--- src/rtl/pulse_scheduler.sv ---
// Frame sequencer: plays a host-configured slot table, one channel sync per slot,
// holding that slot's pulse parameters on a shared bus for the slot's duration.
module pulse_scheduler #(
  parameter int unsigned CHANNELS = 4,
  parameter int unsigned SLOTS    = 8
) (
  input  logic                rst_n,
  input  logic                hi_clk,
  input  logic                i_enable,
  input  logic                i_frame_start,
  input  logic [4:0]          i_slot_count,
  input  logic                i_cfg_we,
  input  logic [3:0]          i_cfg_addr,
  input  logic [3:0]          i_cfg_ch,
  input  logic [7:0]          i_cfg_hit_len,
  input  logic [7:0]          i_cfg_gnd_len,
  input  logic [3:0]          i_cfg_pulse_count,
  input  logic [15:0]         i_cfg_hush_len,
  input  logic [15:0]         i_cfg_slot_len,
  output logic [CHANNELS-1:0] o_sync,
  output logic [7:0]          o_hit_len,
  output logic [7:0]          o_gnd_len,
  output logic [3:0]          o_pulse_count,
  output logic [15:0]         o_hush_len,
  output logic [3:0]          o_slot,
  output logic                o_busy,
  output logic                o_frame_done,
  output logic                o_overrun
);

  localparam int unsigned TAB_DEPTH = 16;
  localparam int unsigned LEN_W     = 16;
  localparam int unsigned CNT_W     = 5;

  typedef struct packed {
    logic [3:0]       ch;
    logic [7:0]       hit;
    logic [7:0]       gnd;
    logic [3:0]       pcount;
    logic [15:0]      hush;
    logic [LEN_W-1:0] slot_len;
  } slot_entry_t;

  typedef enum logic [1:0] {IDLE, SYNC, WAIT, DONE} state_t;

  state_t             state;
  slot_entry_t        tab [TAB_DEPTH];
  logic               prev_fs;
  logic [LEN_W-1:0]   cnt;
  logic [LEN_W-1:0]   eff_len;
  logic [CNT_W-1:0]   frame_cnt;

  logic               fs_edge;
  logic [CNT_W-1:0]   cnt_clamped;
  logic [3:0]         ld_idx;
  slot_entry_t        ld;
  logic [LEN_W-1:0]   ld_eff;
  logic [CHANNELS-1:0] ld_sync;
  logic               last_tick;
  logic               more_slots;

  // Slot table: not reset; only indices below SLOTS are ever written or played
  always_ff @(posedge hi_clk) begin
    if (i_cfg_we && (CNT_W'(i_cfg_addr) < CNT_W'(SLOTS)))
      tab[i_cfg_addr] <= {i_cfg_ch, i_cfg_hit_len, i_cfg_gnd_len,
                          i_cfg_pulse_count, i_cfg_hush_len, i_cfg_slot_len};
  end

  // Entry to load next: slot 0 from IDLE, otherwise the slot after the current one
  always_comb begin
    fs_edge     = i_frame_start & ~prev_fs;
    cnt_clamped = (i_slot_count > CNT_W'(SLOTS)) ? CNT_W'(SLOTS) : i_slot_count;
    ld_idx      = (state == IDLE) ? 4'd0 : o_slot + 4'd1;
    ld          = tab[ld_idx];
    ld_eff      = (ld.slot_len < LEN_W'(2)) ? LEN_W'(2) : ld.slot_len;
    ld_sync     = '0;
    for (int unsigned i = 0; i < CHANNELS; i++) begin
      if (ld.ch == 4'(i)) ld_sync[i] = 1'b1;
    end
    last_tick   = (cnt == eff_len - LEN_W'(1));
    more_slots  = (CNT_W'(o_slot) + CNT_W'(1)) < frame_cnt;
  end

  always_ff @(posedge hi_clk or negedge rst_n) begin
    if (!rst_n) begin
      state         <= IDLE;
      prev_fs       <= 1'b0;
      cnt           <= '0;
      eff_len       <= '0;
      frame_cnt     <= '0;
      o_sync        <= '0;
      o_hit_len     <= '0;
      o_gnd_len     <= '0;
      o_pulse_count <= '0;
      o_hush_len    <= '0;
      o_slot        <= '0;
      o_busy        <= 1'b0;
      o_frame_done  <= 1'b0;
      o_overrun     <= 1'b0;
    end else begin
      prev_fs      <= i_frame_start;
      o_sync       <= '0;
      o_frame_done <= 1'b0;
      o_overrun    <= fs_edge && (state != IDLE);
      case (state)
        IDLE: begin
          if (fs_edge && i_enable && (cnt_clamped != '0)) begin
            o_sync        <= ld_sync;
            o_hit_len     <= ld.hit;
            o_gnd_len     <= ld.gnd;
            o_pulse_count <= ld.pcount;
            o_hush_len    <= ld.hush;
            eff_len       <= ld_eff;
            cnt           <= '0;
            o_slot        <= '0;
            o_busy        <= 1'b1;
            frame_cnt     <= cnt_clamped;
            state         <= SYNC;
          end
        end
        SYNC: begin
          cnt   <= cnt + LEN_W'(1);
          state <= WAIT;
        end
        WAIT: begin
          if (!last_tick) begin
            cnt <= cnt + LEN_W'(1);
          end else if (!i_enable) begin
            o_busy <= 1'b0;
            state  <= IDLE;
          end else if (more_slots) begin
            o_sync        <= ld_sync;
            o_hit_len     <= ld.hit;
            o_gnd_len     <= ld.gnd;
            o_pulse_count <= ld.pcount;
            o_hush_len    <= ld.hush;
            eff_len       <= ld_eff;
            cnt           <= '0;
            o_slot        <= o_slot + 4'd1;
            state         <= SYNC;
          end else begin
            o_frame_done <= 1'b1;
            state        <= DONE;
          end
        end
        DONE: begin
          o_busy <= 1'b0;
          state  <= IDLE;
        end
        default: state <= IDLE;
      endcase
    end
  end

endmodule

--- config.mk ---
export PLATFORM = ihp-sg13g2
export DESIGN_NAME = pulse_scheduler
export DESIGN_NICKNAME = d
export VERILOG_FILES = /design/src/rtl/pulse_scheduler.sv
export SDC_FILE = /design/constraint.sdc
export NUM_CORES = 1
export LEC_CHECK = 0
export ABC_AREA = 1
export BUFFER_PORTS_ARGS = -buffer_cell sg13g2_buf_2
export CORE_ASPECT_RATIO = 1.75
export CORE_MARGIN = 25
export CORE_UTILIZATION = 56
export CTS_CLUSTER_SIZE = 5
export DETAILED_ROUTE_END_ITERATION = 7
export PLACE_DENSITY = 0.92
export SLEW_MARGIN = 20
export SYNTH_ARGS = -nofsm -noshare
export SYNTH_HDL_FRONTEND = slang
export SYNTH_SLANG_ARGS = --single-unit
--- constraint.sdc ---
create_clock -name hi_clk -period 2.6 [get_ports hi_clk]
set_clock_uncertainty 0.1 [all_clocks]
set_input_delay 0.39 -clock hi_clk [delete_from_list [all_inputs] [get_ports hi_clk]]
set_output_delay 0.39 -clock hi_clk [all_outputs]
set_load 0.01 [all_outputs]
## Yosys cells after proc, flatten, opt, wreduce, memory -nomap -nowiden

Memories as Yosys holds them, arrays and structs flattened.
Cells that the tools add are included.

- Flip-flop bits (word level): 87
- Bits in writable memories: 896
- Bits of input ports: 70
- Output and inout bits: 47
- Logic and storage cells: 117
- Memories kept: 1

- Add/sub/neg operators: 4
- Order comparisons: 4
- Equality and inequality tests: 14
- Multiplexer cells: 62
- Bitwise operators: 2
- Reduce and logical (&&, ||, !) cells: 16

Memory list:

| memory | words | bits a word | read ports | clocked after Yosys merged registers in | wr ports | line | RTL |
|---|---|---|---|---|---|---|---|
| tab | 16 | 56 | 1 | 0 | 1 | 47 | `slot_entry_t tab [TAB_DEPTH];` |

Operators by type and width:

| cell | count |
|---|---|
| $mux 16 | 13 |
| $mux 8 | 8 |
| $pmux 16 s2 | 2 |
| $mux 4 | 13 |
| $pmux 16 s3 | 1 |
| $pmux 8 s2 | 2 |
| $pmux 4 s2 | 3 |
| $add 16x1->16 const B | 1 |
| $eq 16x16->1 | 1 |
| $lt 16x2->1 const B | 1 |
| $sub 16x1->16 const B | 1 |
| $mux 1 | 13 |
| $eq 4x2->1 const B | 2 |
| $mux 2 | 4 |
| $ne 2x2->1 const B | 4 |
| $pmux 2 s4 | 1 |
| $reduce_and 4->1 | 2 |
| $ne 3x3->1 const B | 2 |
| $reduce_bool 3->1 | 2 |
| $add 4x1->5 const B | 1 |
| $gt 5x4->1 const B | 1 |
| $lt 5x5->1 | 1 |
| $mux 5 | 1 |
| $reduce_and 5->1 | 1 |
| 15 further kinds | 21 |

## Logic depth before layout (Yosys ltp)

Gate-level depths: netlist (run 1).
An unclocked memory read counts as a cell.

- Depth after elaboration: 9
- Depth in mapped cells: 24
- Mapped depth without buffers: 21

## Worst setup path before layout (run 1)

No wires, ideal clock.

- Kind: flip-flop to flip-flop
- Start point: register eff_len[1]
- End point: register o_hush_len[10]
- Arrival time: 1900 ps
- Slack: 481 ps
- Cell stages (with the launch flop): 23
- Buffers on the path: 6
- Clock period less this slack: 2119 ps
- Cell sequence: dfrbpq_1 -> buf_8 -> nor2_2 -> nand3_1 -> buf_4 -> nor3_2 -> nand3_1 -> buf_4 -> nor3_2 -> nand3_1 -> buf_4 -> nor2_2 -> nand2_2 -> nand2_1 -> xnor2_1 -> nand3_1 -> or2_1 -> nand2_2 -> nand2_2 -> buf_8 -> buf_8 -> nand2_2 -> nand2_1

- Word-level cells in the longest chain between the ends: 4

Ends and longest elaborated chain:

| element | line | RTL |
|---|---|---|
| from (decl) | 50 | `logic [LEN_W-1:0] eff_len;` |
| from (signal assigned) | 113 | `eff_len <= ld_eff;` |
| from (signal assigned) | 137 | `eff_len <= ld_eff;` |
| $sub 16x1->16 | 80 | `last_tick = (cnt == eff_len - LEN_W'(1));` |
| $eq 16x16->1 | 80 |  |
| $ne 2x2->1 (no source line) | n/a |  |
| $reduce_and 5->1 (no source line) | n/a |  |
| to (signal assigned) | 112 | `o_hush_len <= ld.hush;` |
| to (signal assigned) | 136 | `o_hush_len <= ld.hush;` |
| to (decl) | 24 | `output logic [15:0] o_hush_len,` |

Every way passes these cells.
A chain may end at the register's enable or synchronous reset.

## Worst setup path after layout (run 1)

- Start point: register eff_len[1]
- End point: register o_hush_len[7]

The elaborated chain is that of the path after synthesis.

==> results.sh, run 1 <==
export IMPL_overflow=0
export IMPL_critPathArrivalTime_ns=2.68
export IMPL_grt_pass1_vias=23818
export IMPL_cp_top_family="simple AND/OR/NAND/NOR gates"
export IMPL_crit_buf_inv=3
export IMPL_port_buffers=116
export IMPL_placed_cells=3659
export IMPL_via_per_inst=6.95
export IMPL_synth_cell_types=31
export IMPL_slowest_delay_ns=0.21
export IMPL_gr_usage_all_layers=0.136
export IMPL_core_region_area_sq_um=82400
export IMPL_drive_gt1_frac=0.0930
export IMPL_finalMaxSlewViolations=0
export IMPL_drc=0
export IMPL_finalHoldViolations=0
export IMPL_max_slew_margin=0.813
export IMPL_hold_start="i_slot_count[1]"
export IMPL_crit_path_max_fanout=7
export IMPL_cts_root_buf="buf_16"
export IMPL_worst_pin_slew_ns=0.468
export IMPL_cts_htree_levels=4
export IMPL_die_x_microns=268
export IMPL_synth_seq_cells=534
export IMPL_setup_viol=0
export IMPL_max_freq_mhz=388
export IMPL_stdcell_count=3817
export IMPL_row_count=100
export IMPL_synth_cells=2962
export IMPL_crit_required_ns=2.71
export IMPL_cts_sinks=534
export IMPL_fin_crit_ns=2.58
export IMPL_clockBufferDepth=3
export IMPL_r2r_cells=18
export IMPL_synth_area_sq_um=46700
export IMPL_power_density_nw_per_um2=537
export IMPL_fp_dieArea_sq_um=116000
export IMPL_initial_utilization=0.567
export IMPL_outcome="finished with violations"
export IMPL_ios=117
export IMPL_rr_startpoint="eff_len[1]"
export IMPL_metal4_usage=0.0345
export IMPL_worstSkewPairLatency_ns=0.36
export IMPL_vdd_drop_max_uv=21000
export IMPL_clk_pin_slew_ns=0.02
export IMPL_maxCapViolCount=0
export IMPL_fp_dieH_microns=432
export IMPL_path_cells="nor2_2 -> nand3_1 -> nor3_2 -> nand3_1 -> nor3_2 -> nand3_1 -> nor2_2 -> nand2_2 -> nand2_1 -> xnor2_1 -> nand3_1 -> or2_1 -> nand2_2 -> buf_8 -> buf_1 -> buf_1 -> nand3_1 -> nand2_1"
export IMPL_finish_utilization=0.708
export IMPL_seq_area_frac_synth=0.560
export IMPL_globalplace_congestion=0.497
export IMPL_ant_nets=0
export IMPL_drt_iter0_markers=3041
export IMPL_rsz0062_at_grt="yes"
export IMPL_violations="max-fanout violations"
export IMPL_area_growth_pct=24.7
export IMPL_critPathKind="register to register"
export IMPL_cp_start_kind="register"
export IMPL_nWellTaps=0
export IMPL_final_common_cell="nand2_1"
export IMPL_nets=3883
export IMPL_via_count=26543
export IMPL_drt_pass1_iterations=5
export IMPL_crit_top_cell="nand3_1"
export IMPL_dp_hpwl_mm=74.9
export IMPL_hp_class="input port to register"
export IMPL_crit_path_end_kind="register"
export IMPL_grt_pass1_wl_mm=183
export IMPL_cts_inserted_buffers=124
export IMPL_drv_fanout=1
export IMPL_slowest_stage="dfrbpq_1"
export IMPL_p_leak_nw=2050
export IMPL_antenna_found_initial=1
export IMPL_r2r_slack_ns=0.02
export IMPL_syn_avg_cell_area_sq_um=15.8
export IMPL_wire_per_inst_microns=33.7
export IMPL_busiest_layer="Metal2"
export IMPL_finalWirelength_mm=129
export IMPL_cts_tree="done"
export IMPL_grt_metal2_usage=0.370
export IMPL_ys_warn_count=3
export IMPL_diodes=0
export IMPL_min_to="frame_cnt[1]"
export IMPL_fin_crit_sh=0.991
export IMPL_holdPathStages=3
export IMPL_layout_common_cells="nand2_1 (678), o21ai_1 (555), dfrbpq_1 (533)"
export IMPL_grt_max_degree=17
export IMPL_rr_endpoint="o_hush_len[7]"
export IMPL_grt_use_metal3=0.162
[layer usage]
layer / vias up / wire length (microns) / share of wire
Metal5: - / 277 / 0.0022
Metal4: 52 / 23500 / 0.18
Metal3: 2834 / 44100 / 0.34
Metal2: 12189 / 60700 / 0.47
Metal1: 11468 / - / -
[report_power, final]
| group | internal (mW) | total [mW] | switching [mW] |
|---|---|---|---|
| Clock | 7.18 | 10.3 | 3.10 |
| Combinational | 2.47 | 6.70 | 4.23 |
| Sequential | 13.5 | 14.3 | 0.821 |
[sequential cells by signal, summed over array words and instances, names as in the netlist, 8 cells and up]
name / cells
tab: 448
o_hit_len: 8
o_hush_len: 16
eff_len: 16
o_gnd_len: 8
cnt: 16
[stage by stage]
stage                     setup slack (ns)  power [mW]  hold slack [ns]  cell area (sq um)  TNS, ns
final                               0.0241        31.3            0.150              58300        0
after global routing                -0.143        32.2           0.0870              58300    -2.83
after CTS                          0.00537        30.6           0.0698              57800        0
after detailed placement            0.0328        20.0            0.180              51900        0
after global placement               0.137        19.7            0.175              51900        0
after floorplan                      0.481        18.1            0.165              50000        0
[cells in the mapped netlist (all sizes together)]
library cell	instances	area [sq um]
o21ai	555	5030
nand2b	205	1860
nand4	7	76.2
a21oi	118	1080
and2	3	27.2
nor2	63	475
buf	229	2010
xnor2	14	203
or2	4	36.3
nor2b	1	9.07
tiehi	1	7.26
nand3b	8	102
nand2	707	5190
nor3	8	87.1
nand3	240	2180
a22oi	1	10.8
mux2	29	526
a21o	1	12.7
dfrbpq	534	26200
inv	190	1030
a221oi	24	348
xor2	2	29.0
and3	18	229
[timing repair]
action                                 CTS  global route
gates resized for setup                  2            54
setup buffers                            5            22
hold buffers                             1             0
setup endpoints to repair               56            73
endpoints found under the hold margin    1             0
pin swaps                                4            18
[kinds of logic (layout without fill, tap and decap cells)]
| kind of cell | count (synthesis) | in the layout | synth area share |
|---|---|---|---|
| simple gates | 1264 | 1264 | 0.220 |
| compound gates | 699 | 699 | 0.139 |
| mux | 29 | 29 | 0.0113 |
| buf+inv | 419 | 827 | 0.0652 |
| other cells | 1 | 448 | 0.000155 |
| xor+xnor | 16 | 16 | 0.00497 |
| flops | 534 | 534 | 0.560 |
[worst max path at each step]
| stage | from | to | slack, ns | depth (start not counted) |
|---|---|---|---|---|
| finish | eff_len[1] | o_hush_len[7] | 0.02 | 18 |
| global route | eff_len[1] | o_hush_len[7] | -0.14 | 19 |
| CTS | o_slot[0] | o_hush_len[8] | 0.005 | 13 |
| detailed placement | eff_len[0] | o_slot[3] | 0.03 | 19 |
| global placement | eff_len[1] | o_slot[0] | 0.14 | 19 |
| floorplan | eff_len[1] | o_hush_len[10] | 0.48 | 22 |
[worst min-delay path, stage by stage]
cell and delay (ns):
buf_2 0.06, inv_1 0.04, o21ai_1 0.06
[layout make-up]
cell class              count  area, sq um
fillers                  3088        24100
multi-input cells        2008        17600
clock inverters             1         5.44
flip-flops and latches    534        26200
inverters                 190         1040
repair buffers            507         4410
tie cells                 448         3250
clock buffers             129         5850
No activity file was read; power rests on OpenSTA's default activity.
==> run 2: changes to the inputs <==
==> constraint.sdc (replaced) <==
create_clock -name hi_clk -period 2.6 [get_ports hi_clk]
set_clock_uncertainty 0.1 [all_clocks]
set_input_delay 0.26 -clock hi_clk [delete_from_list [all_inputs] [get_ports hi_clk]]
set_output_delay 0.26 -clock hi_clk [all_outputs]
set_load 0.01 [all_outputs]
==> results.sh, run 2 (same netlist as run 1, synthesis figures left out) <==
export IMPL_finalWirelength_mm=122
export IMPL_startpoint="eff_len[1]"
export IMPL_p_leak_nw=2060
export IMPL_power_frac_comb=0.208
export IMPL_ant_nets=0
export IMPL_initial_utilization=0.567
export IMPL_slowest_stage="nand3_1"
export IMPL_setup_ws_ns=-0.0906
export IMPL_placed_cells=3645
export IMPL_port_buffers=116
export IMPL_r2r_slack_ns=-0.09
export IMPL_finalHoldViolations=0
export IMPL_outcome="finished with violations"
export IMPL_fp_dieArea_sq_um=116000
export IMPL_critPathKind="register to register"
export IMPL_r2r_cells=20
export IMPL_finish_utilization=0.704
export IMPL_hp_class="input port to async pin"
export IMPL_drive_gt1_frac=0.0876
export IMPL_p_switching_mw=7.96
export IMPL_cts_tree="done"
export IMPL_crit_path_end_kind="register"
export IMPL_drt_iter0_markers=2890
export IMPL_worst_pin_slew_ns=0.619
export IMPL_die_x_microns=268
export IMPL_largest_register_ffs=448
export IMPL_critPathArrivalTime_ns=2.80
export IMPL_via_per_inst=6.82
export IMPL_globalplace_congestion=0.503
export IMPL_drv_fanout=1
export IMPL_clk_pin_slew_ns=0.02
export IMPL_setup_viol=51
export IMPL_cp_start_kind="register"
export IMPL_crit_buf_inv=3
export IMPL_diodes=0
export IMPL_maxCapViolCount=0
export IMPL_fin_crit_ns=2.69
export IMPL_swShare=0.257
export IMPL_clockBufferDepth=3
export IMPL_vdd_drop_max_uv=9090
export IMPL_antenna_found_initial=0
export IMPL_largest_register="tab"
export IMPL_overflow=0
export IMPL_crit_required_ns=2.71
export IMPL_grt_pass1_vias=23810
export IMPL_cts_htree_levels=4
export IMPL_power_clock_fraction=0.330
export IMPL_cp_top_family="simple AND/OR/NAND/NOR gates"
export IMPL_internal_power_mw=23.0
export IMPL_rr_startpoint="eff_len[1]"
export IMPL_gr_usage_all_layers=0.132
export IMPL_cts_sinks=534
export IMPL_cts_inserted_buffers=124
export IMPL_cts_root_buf="buf_16"
export IMPL_max_slew_margin=0.753
export IMPL_grt_pass1_wl_mm=180
export IMPL_fin_crit_sh=1.03
export IMPL_via_count=25932
export IMPL_core_region_area_sq_um=82400
export IMPL_worstSkewPairLatency_ns=0.34
export IMPL_fp_dieH_microns=432
export IMPL_stdcell_count=3802
export IMPL_nFillCells=3145
export IMPL_power_density_nw_per_um2=534
export IMPL_slowest_delay_ns=0.21
export IMPL_final_common_cell="nand2_1"
export IMPL_finalMaxSlewViolations=0
export IMPL_seq_power_share=0.462
export IMPL_crit_path_max_fanout=6
export IMPL_violations="max-fanout violations, negative setup slack"
export IMPL_ios=117
export IMPL_drc=0
export IMPL_row_count=100
export IMPL_nets=3868
export IMPL_path_cells="nor2_2 -> nand3_1 -> nor3_2 -> nand3_1 -> nor3_2 -> nand3_1 -> buf_1 -> nor2_2 -> nand2_2 -> a21oi_2 -> nand2_1 -> nand2_2 -> nand3_1 -> or2_1 -> nand2_2 -> nand2_2 -> buf_8 -> buf_1 -> nand2_1 -> nand2_1"
export IMPL_drt_pass1_iterations=5
export IMPL_grt_max_degree=17
export IMPL_max_freq_mhz=372
export IMPL_rr_endpoint="o_hit_len[1]"
export IMPL_layout_common_cells="nand2_1 (689), o21ai_1 (555), dfrbpq_1 (533)"
export IMPL_dp_hpwl_mm=74.2
export IMPL_nWellTaps=0
export IMPL_path_depth=20
export IMPL_wire_per_inst_microns=32.1
export IMPL_area_growth_pct=24.1
run 2: cell count changes in the layout (fill, tap and decap cells not counted), moves of 3 or more:
| cell | delta |
|---|---|
| buf_1 | -8 |
| buf_16 | -3 |
| buf_2 | -4 |
| buf_8 | -4 |
| dlygate4sd3_1 | +3 |
| nand2_1 | +11 |
| nand2_2 | -11 |
run 2: power groups by stage:
stage | clock, mW | combinational, mW | sequential (mW)
after floorplan | 0 | 4.03 | 14.0
after global placement | 0 | 5.45 | 14.2
after detailed placement | 0 | 5.64 | 14.3
after CTS | 10.2 | 6.03 | 14.3
after global routing | 10.5 | 6.99 | 14.4
final | 10.2 | 6.44 | 14.3
run 2: worst max-delay path by stage:
stage,to
floorplan,o_hush_len[10]
global route,eff_len[12]
finish,o_hit_len[1]
CTS,o_hush_len[12]
detailed placement,o_hit_len[1]
global placement,o_gnd_len[5]
run 2: cell type report:
type,instances,area (sq um),area share
Sequential cell,534,26200,0.451
Multi-Input combinational cell,2008,17500,0.302
Clock buffer,129,5850,0.101
Timing Repair Buffer,492,4150,0.0716
Tie cell,448,3250,0.0561
Inverter,190,1040,0.0179
Clock inverter,1,5.44,0.0000939
run 2: stage by stage:
step	total power, mW	area [sq um]	hold WS, ns	worst slack [ns]	setup TNS (ns)
final	31.0	58000	0.0524	-0.0906	-1.60
after global routing	31.9	58000	-0.0261	-0.207	-9.11
after CTS	30.5	57700	0.0164	0.00180	0
after detailed placement	19.9	51700	0.179	-0.0437	-0.324
after global placement	19.7	51700	0.174	0.0839	0
after floorplan	18.1	50000	0.165	0.481	0
run 2: routing by layer:
metal   global-route usage  wire, microns  part of all wire
Metal5                   0            274            0.0022
Metal4              0.0335          20500              0.17
Metal3               0.163          42800              0.35
Metal2               0.356          58300              0.48
run 2: worst register-to-register path: cells and delay by family (launching register included):
family                 cells  stage delay (ns)
and+or+nand+nor           16             1.81
AOI/OAI and AO/OA          1             0.09
DFF                        1             0.20
buffers and inverters      3             0.35
run 2: what timing repair did:
action,4_1_cts,5_1_grt
setup buffers,4,19
hold endpoints to repair,5,0
gates resized for setup,3,34
pin swaps,3,11
hold buffers,4,0
endpoints found under the setup margin,35,66
==> run 3: changes to the inputs <==
==> constraint.sdc (replaced) <==
create_clock -name hi_clk -period 2.6 [get_ports hi_clk]
set_clock_uncertainty 0.1 [all_clocks]
set_input_delay 0.13 -clock hi_clk [delete_from_list [all_inputs] [get_ports hi_clk]]
set_output_delay 0.13 -clock hi_clk [all_outputs]
set_load 0.01 [all_outputs]
==> results.sh, run 3 (same netlist as run 1, synthesis figures left out) <==
export IMPL_stdcell_count=3866
export IMPL_die_x_microns=268
export IMPL_via_count=28332
export IMPL_violations="max-fanout violations, negative setup slack"
export IMPL_dp_hpwl_mm=73.8
export IMPL_placed_cells=3650
export IMPL_clockBufferDepth=3
export IMPL_ant_nets=0
export IMPL_grt_max_degree=17
export IMPL_layout_common_cells="nand2_1 (611), o21ai_1 (555), dfrbpq_1 (531)"
export IMPL_core_region_area_sq_um=82400
export IMPL_crit_path_max_fanout=7
export IMPL_vdd_drop_max_uv=13600
export IMPL_fin_crit_sh=1.10
export IMPL_antenna_found_initial=0
export IMPL_drv_fanout=1
export IMPL_drt_iter0_markers=3676
export IMPL_nets=3932
export IMPL_ios=117
export IMPL_cts_root_buf="buf_16"
export IMPL_dr_wl_metal4_mm=31.3
export IMPL_fp_dieH_microns=432
export IMPL_overflow=0
export IMPL_largest_register_ffs=448
export IMPL_fp_dieArea_sq_um=116000
export IMPL_hp_class="input port to register"
export IMPL_worstSkewPairLatency_ns=0.35
export IMPL_max_freq_mhz=349
export IMPL_outcome="finished with violations"
export IMPL_rsz0062_at_grt="yes"
export IMPL_drt_pass1_iterations=5
export IMPL_cts_sinks=534
export IMPL_finalWirelength_mm=146
export IMPL_row_count=100
export IMPL_critPathKind="register to register"
export IMPL_diodes=0
export IMPL_finalMaxSlewViolations=0
export IMPL_crit_path_end_kind="register"
export IMPL_setup_viol=65
export IMPL_fin_crit_ns=2.87
export IMPL_gr_usage_all_layers=0.147
export IMPL_grt_pass1_wl_mm=198
export IMPL_nWellTaps=0
export IMPL_whs_ns=0.0345
export IMPL_critPathArrivalTime_ns=3.00
export IMPL_worst_pin_slew_ns=0.415
export IMPL_cts_inserted_buffers=124
export IMPL_area_growth_pct=27.6
export IMPL_p_leak_nw=2020
export IMPL_finalHoldViolations=0
export IMPL_tns_ns=-10.92
export IMPL_max_slew_margin=0.834
export IMPL_drive_gt1_frac=0.112
export IMPL_cts_htree_levels=4
export IMPL_port_buffers=116
export IMPL_routed_wl_metal3_mm=49.7
export IMPL_wire_per_inst_microns=37.9
export IMPL_setup_ws_ns=-0.269
export IMPL_drc=0
export IMPL_globalplace_congestion=0.497
export IMPL_clk_pin_slew_ns=0.02
export IMPL_power_density_nw_per_um2=542
export IMPL_cts_tree="done"
export IMPL_initial_utilization=0.567
export IMPL_grt_pass1_vias=25167
export IMPL_largest_register="tab"
export IMPL_via_per_inst=7.33
export IMPL_final_common_cell="nand2_1"
export IMPL_maxCapViolCount=0
export IMPL_wl_metal2_mm=65.0
export IMPL_cp_start_kind="register"
export IMPL_crit_required_ns=2.73
-- run 3: final timing paths --
check	startpoint	end	slack (ns)	cells past startpoint
worst min register to register	tab[4][27]	tab[4][27]	0.18	2
max in group asynchronous	rst_n	o_hush_len[15]	1.27	5
worst max-delay path	eff_len[1]	o_gnd_len[0]	-0.27	22
min in group asynchronous	rst_n	cnt[8]	0.30	2
worst min-delay path	i_cfg_pulse_count[0]	tab[6][32]	0.03	3
worst max register to register	eff_len[1]	o_gnd_len[0]	-0.27	22
-- run 3: area by class of cell --
class | instances | area (sq um)
clock inverter | 1 | 5.44
sequential | 534 | 26200
clock buffer | 129 | 5850
tie | 448 | 3250
inverter | 190 | 1040
timing repair buffer | 556 | 5490
multi-input combinational | 2008 | 17800
fill | 2917 | 22800
-- run 3: routing by layer --
layer   track usage  share of wire
Metal5            0         0.0033
Metal4       0.0482           0.21
Metal3        0.177           0.34
Metal2        0.392           0.44
-- run 3: critical path: stages, from the launching register on --
cell and delay (ns):
dfrbpq_2 0.21, nor2_2 0.08, nand3_1 0.15, nor3_2 0.14
nand3_1 0.19, nor3_2 0.22, nand3_1 0.20, buf_1 0.12
nand2_1 0.05, nand2_1 0.05, nand2_1 0.04, nand3_1 0.12
nor2b_2 0.11, nand3_1 0.15, or2_1 0.17, nand2_2 0.10
nand2_2 0.11, buf_2 0.11, buf_8 0.10, buf_8 0.08
buf_16 0.07, nand2_2 0.04, nand2_2 0.05
-- run 3: through the flow --
step | instance area [sq um] | power (mW) | util | setup slack [ns]
2_1_floorplan | 50000 | 18.1 | - | 0.481
3_3_place_gp | 51800 | 19.7 | 0.629 | 0.113
3_5_place_dp | 51800 | 19.9 | 0.629 | -0.0567
5_1_grt | 59600 | 33.0 | 0.724 | -0.331
4_1_cts | 58400 | 30.8 | 0.709 | 0.000683
6_report | 59600 | 32.3 | 0.724 | -0.269
-- run 3: repair_timing --
item / 4_1_cts / 5_1_grt
hold buffers: 42 / 7
endpoints found under the hold margin: 155 / 20
setup buffers: 9 / 29
pin swaps: 4 / 17
gates resized for setup: 5 / 152
endpoints found under the setup margin: 68 / 74
-- run 3: power by group --
part           switching (mW)  total [mW]  internal, mW
clock network            3.26        10.4          7.18
logic                    4.71        7.47          2.75
registers               0.902        14.4          13.5
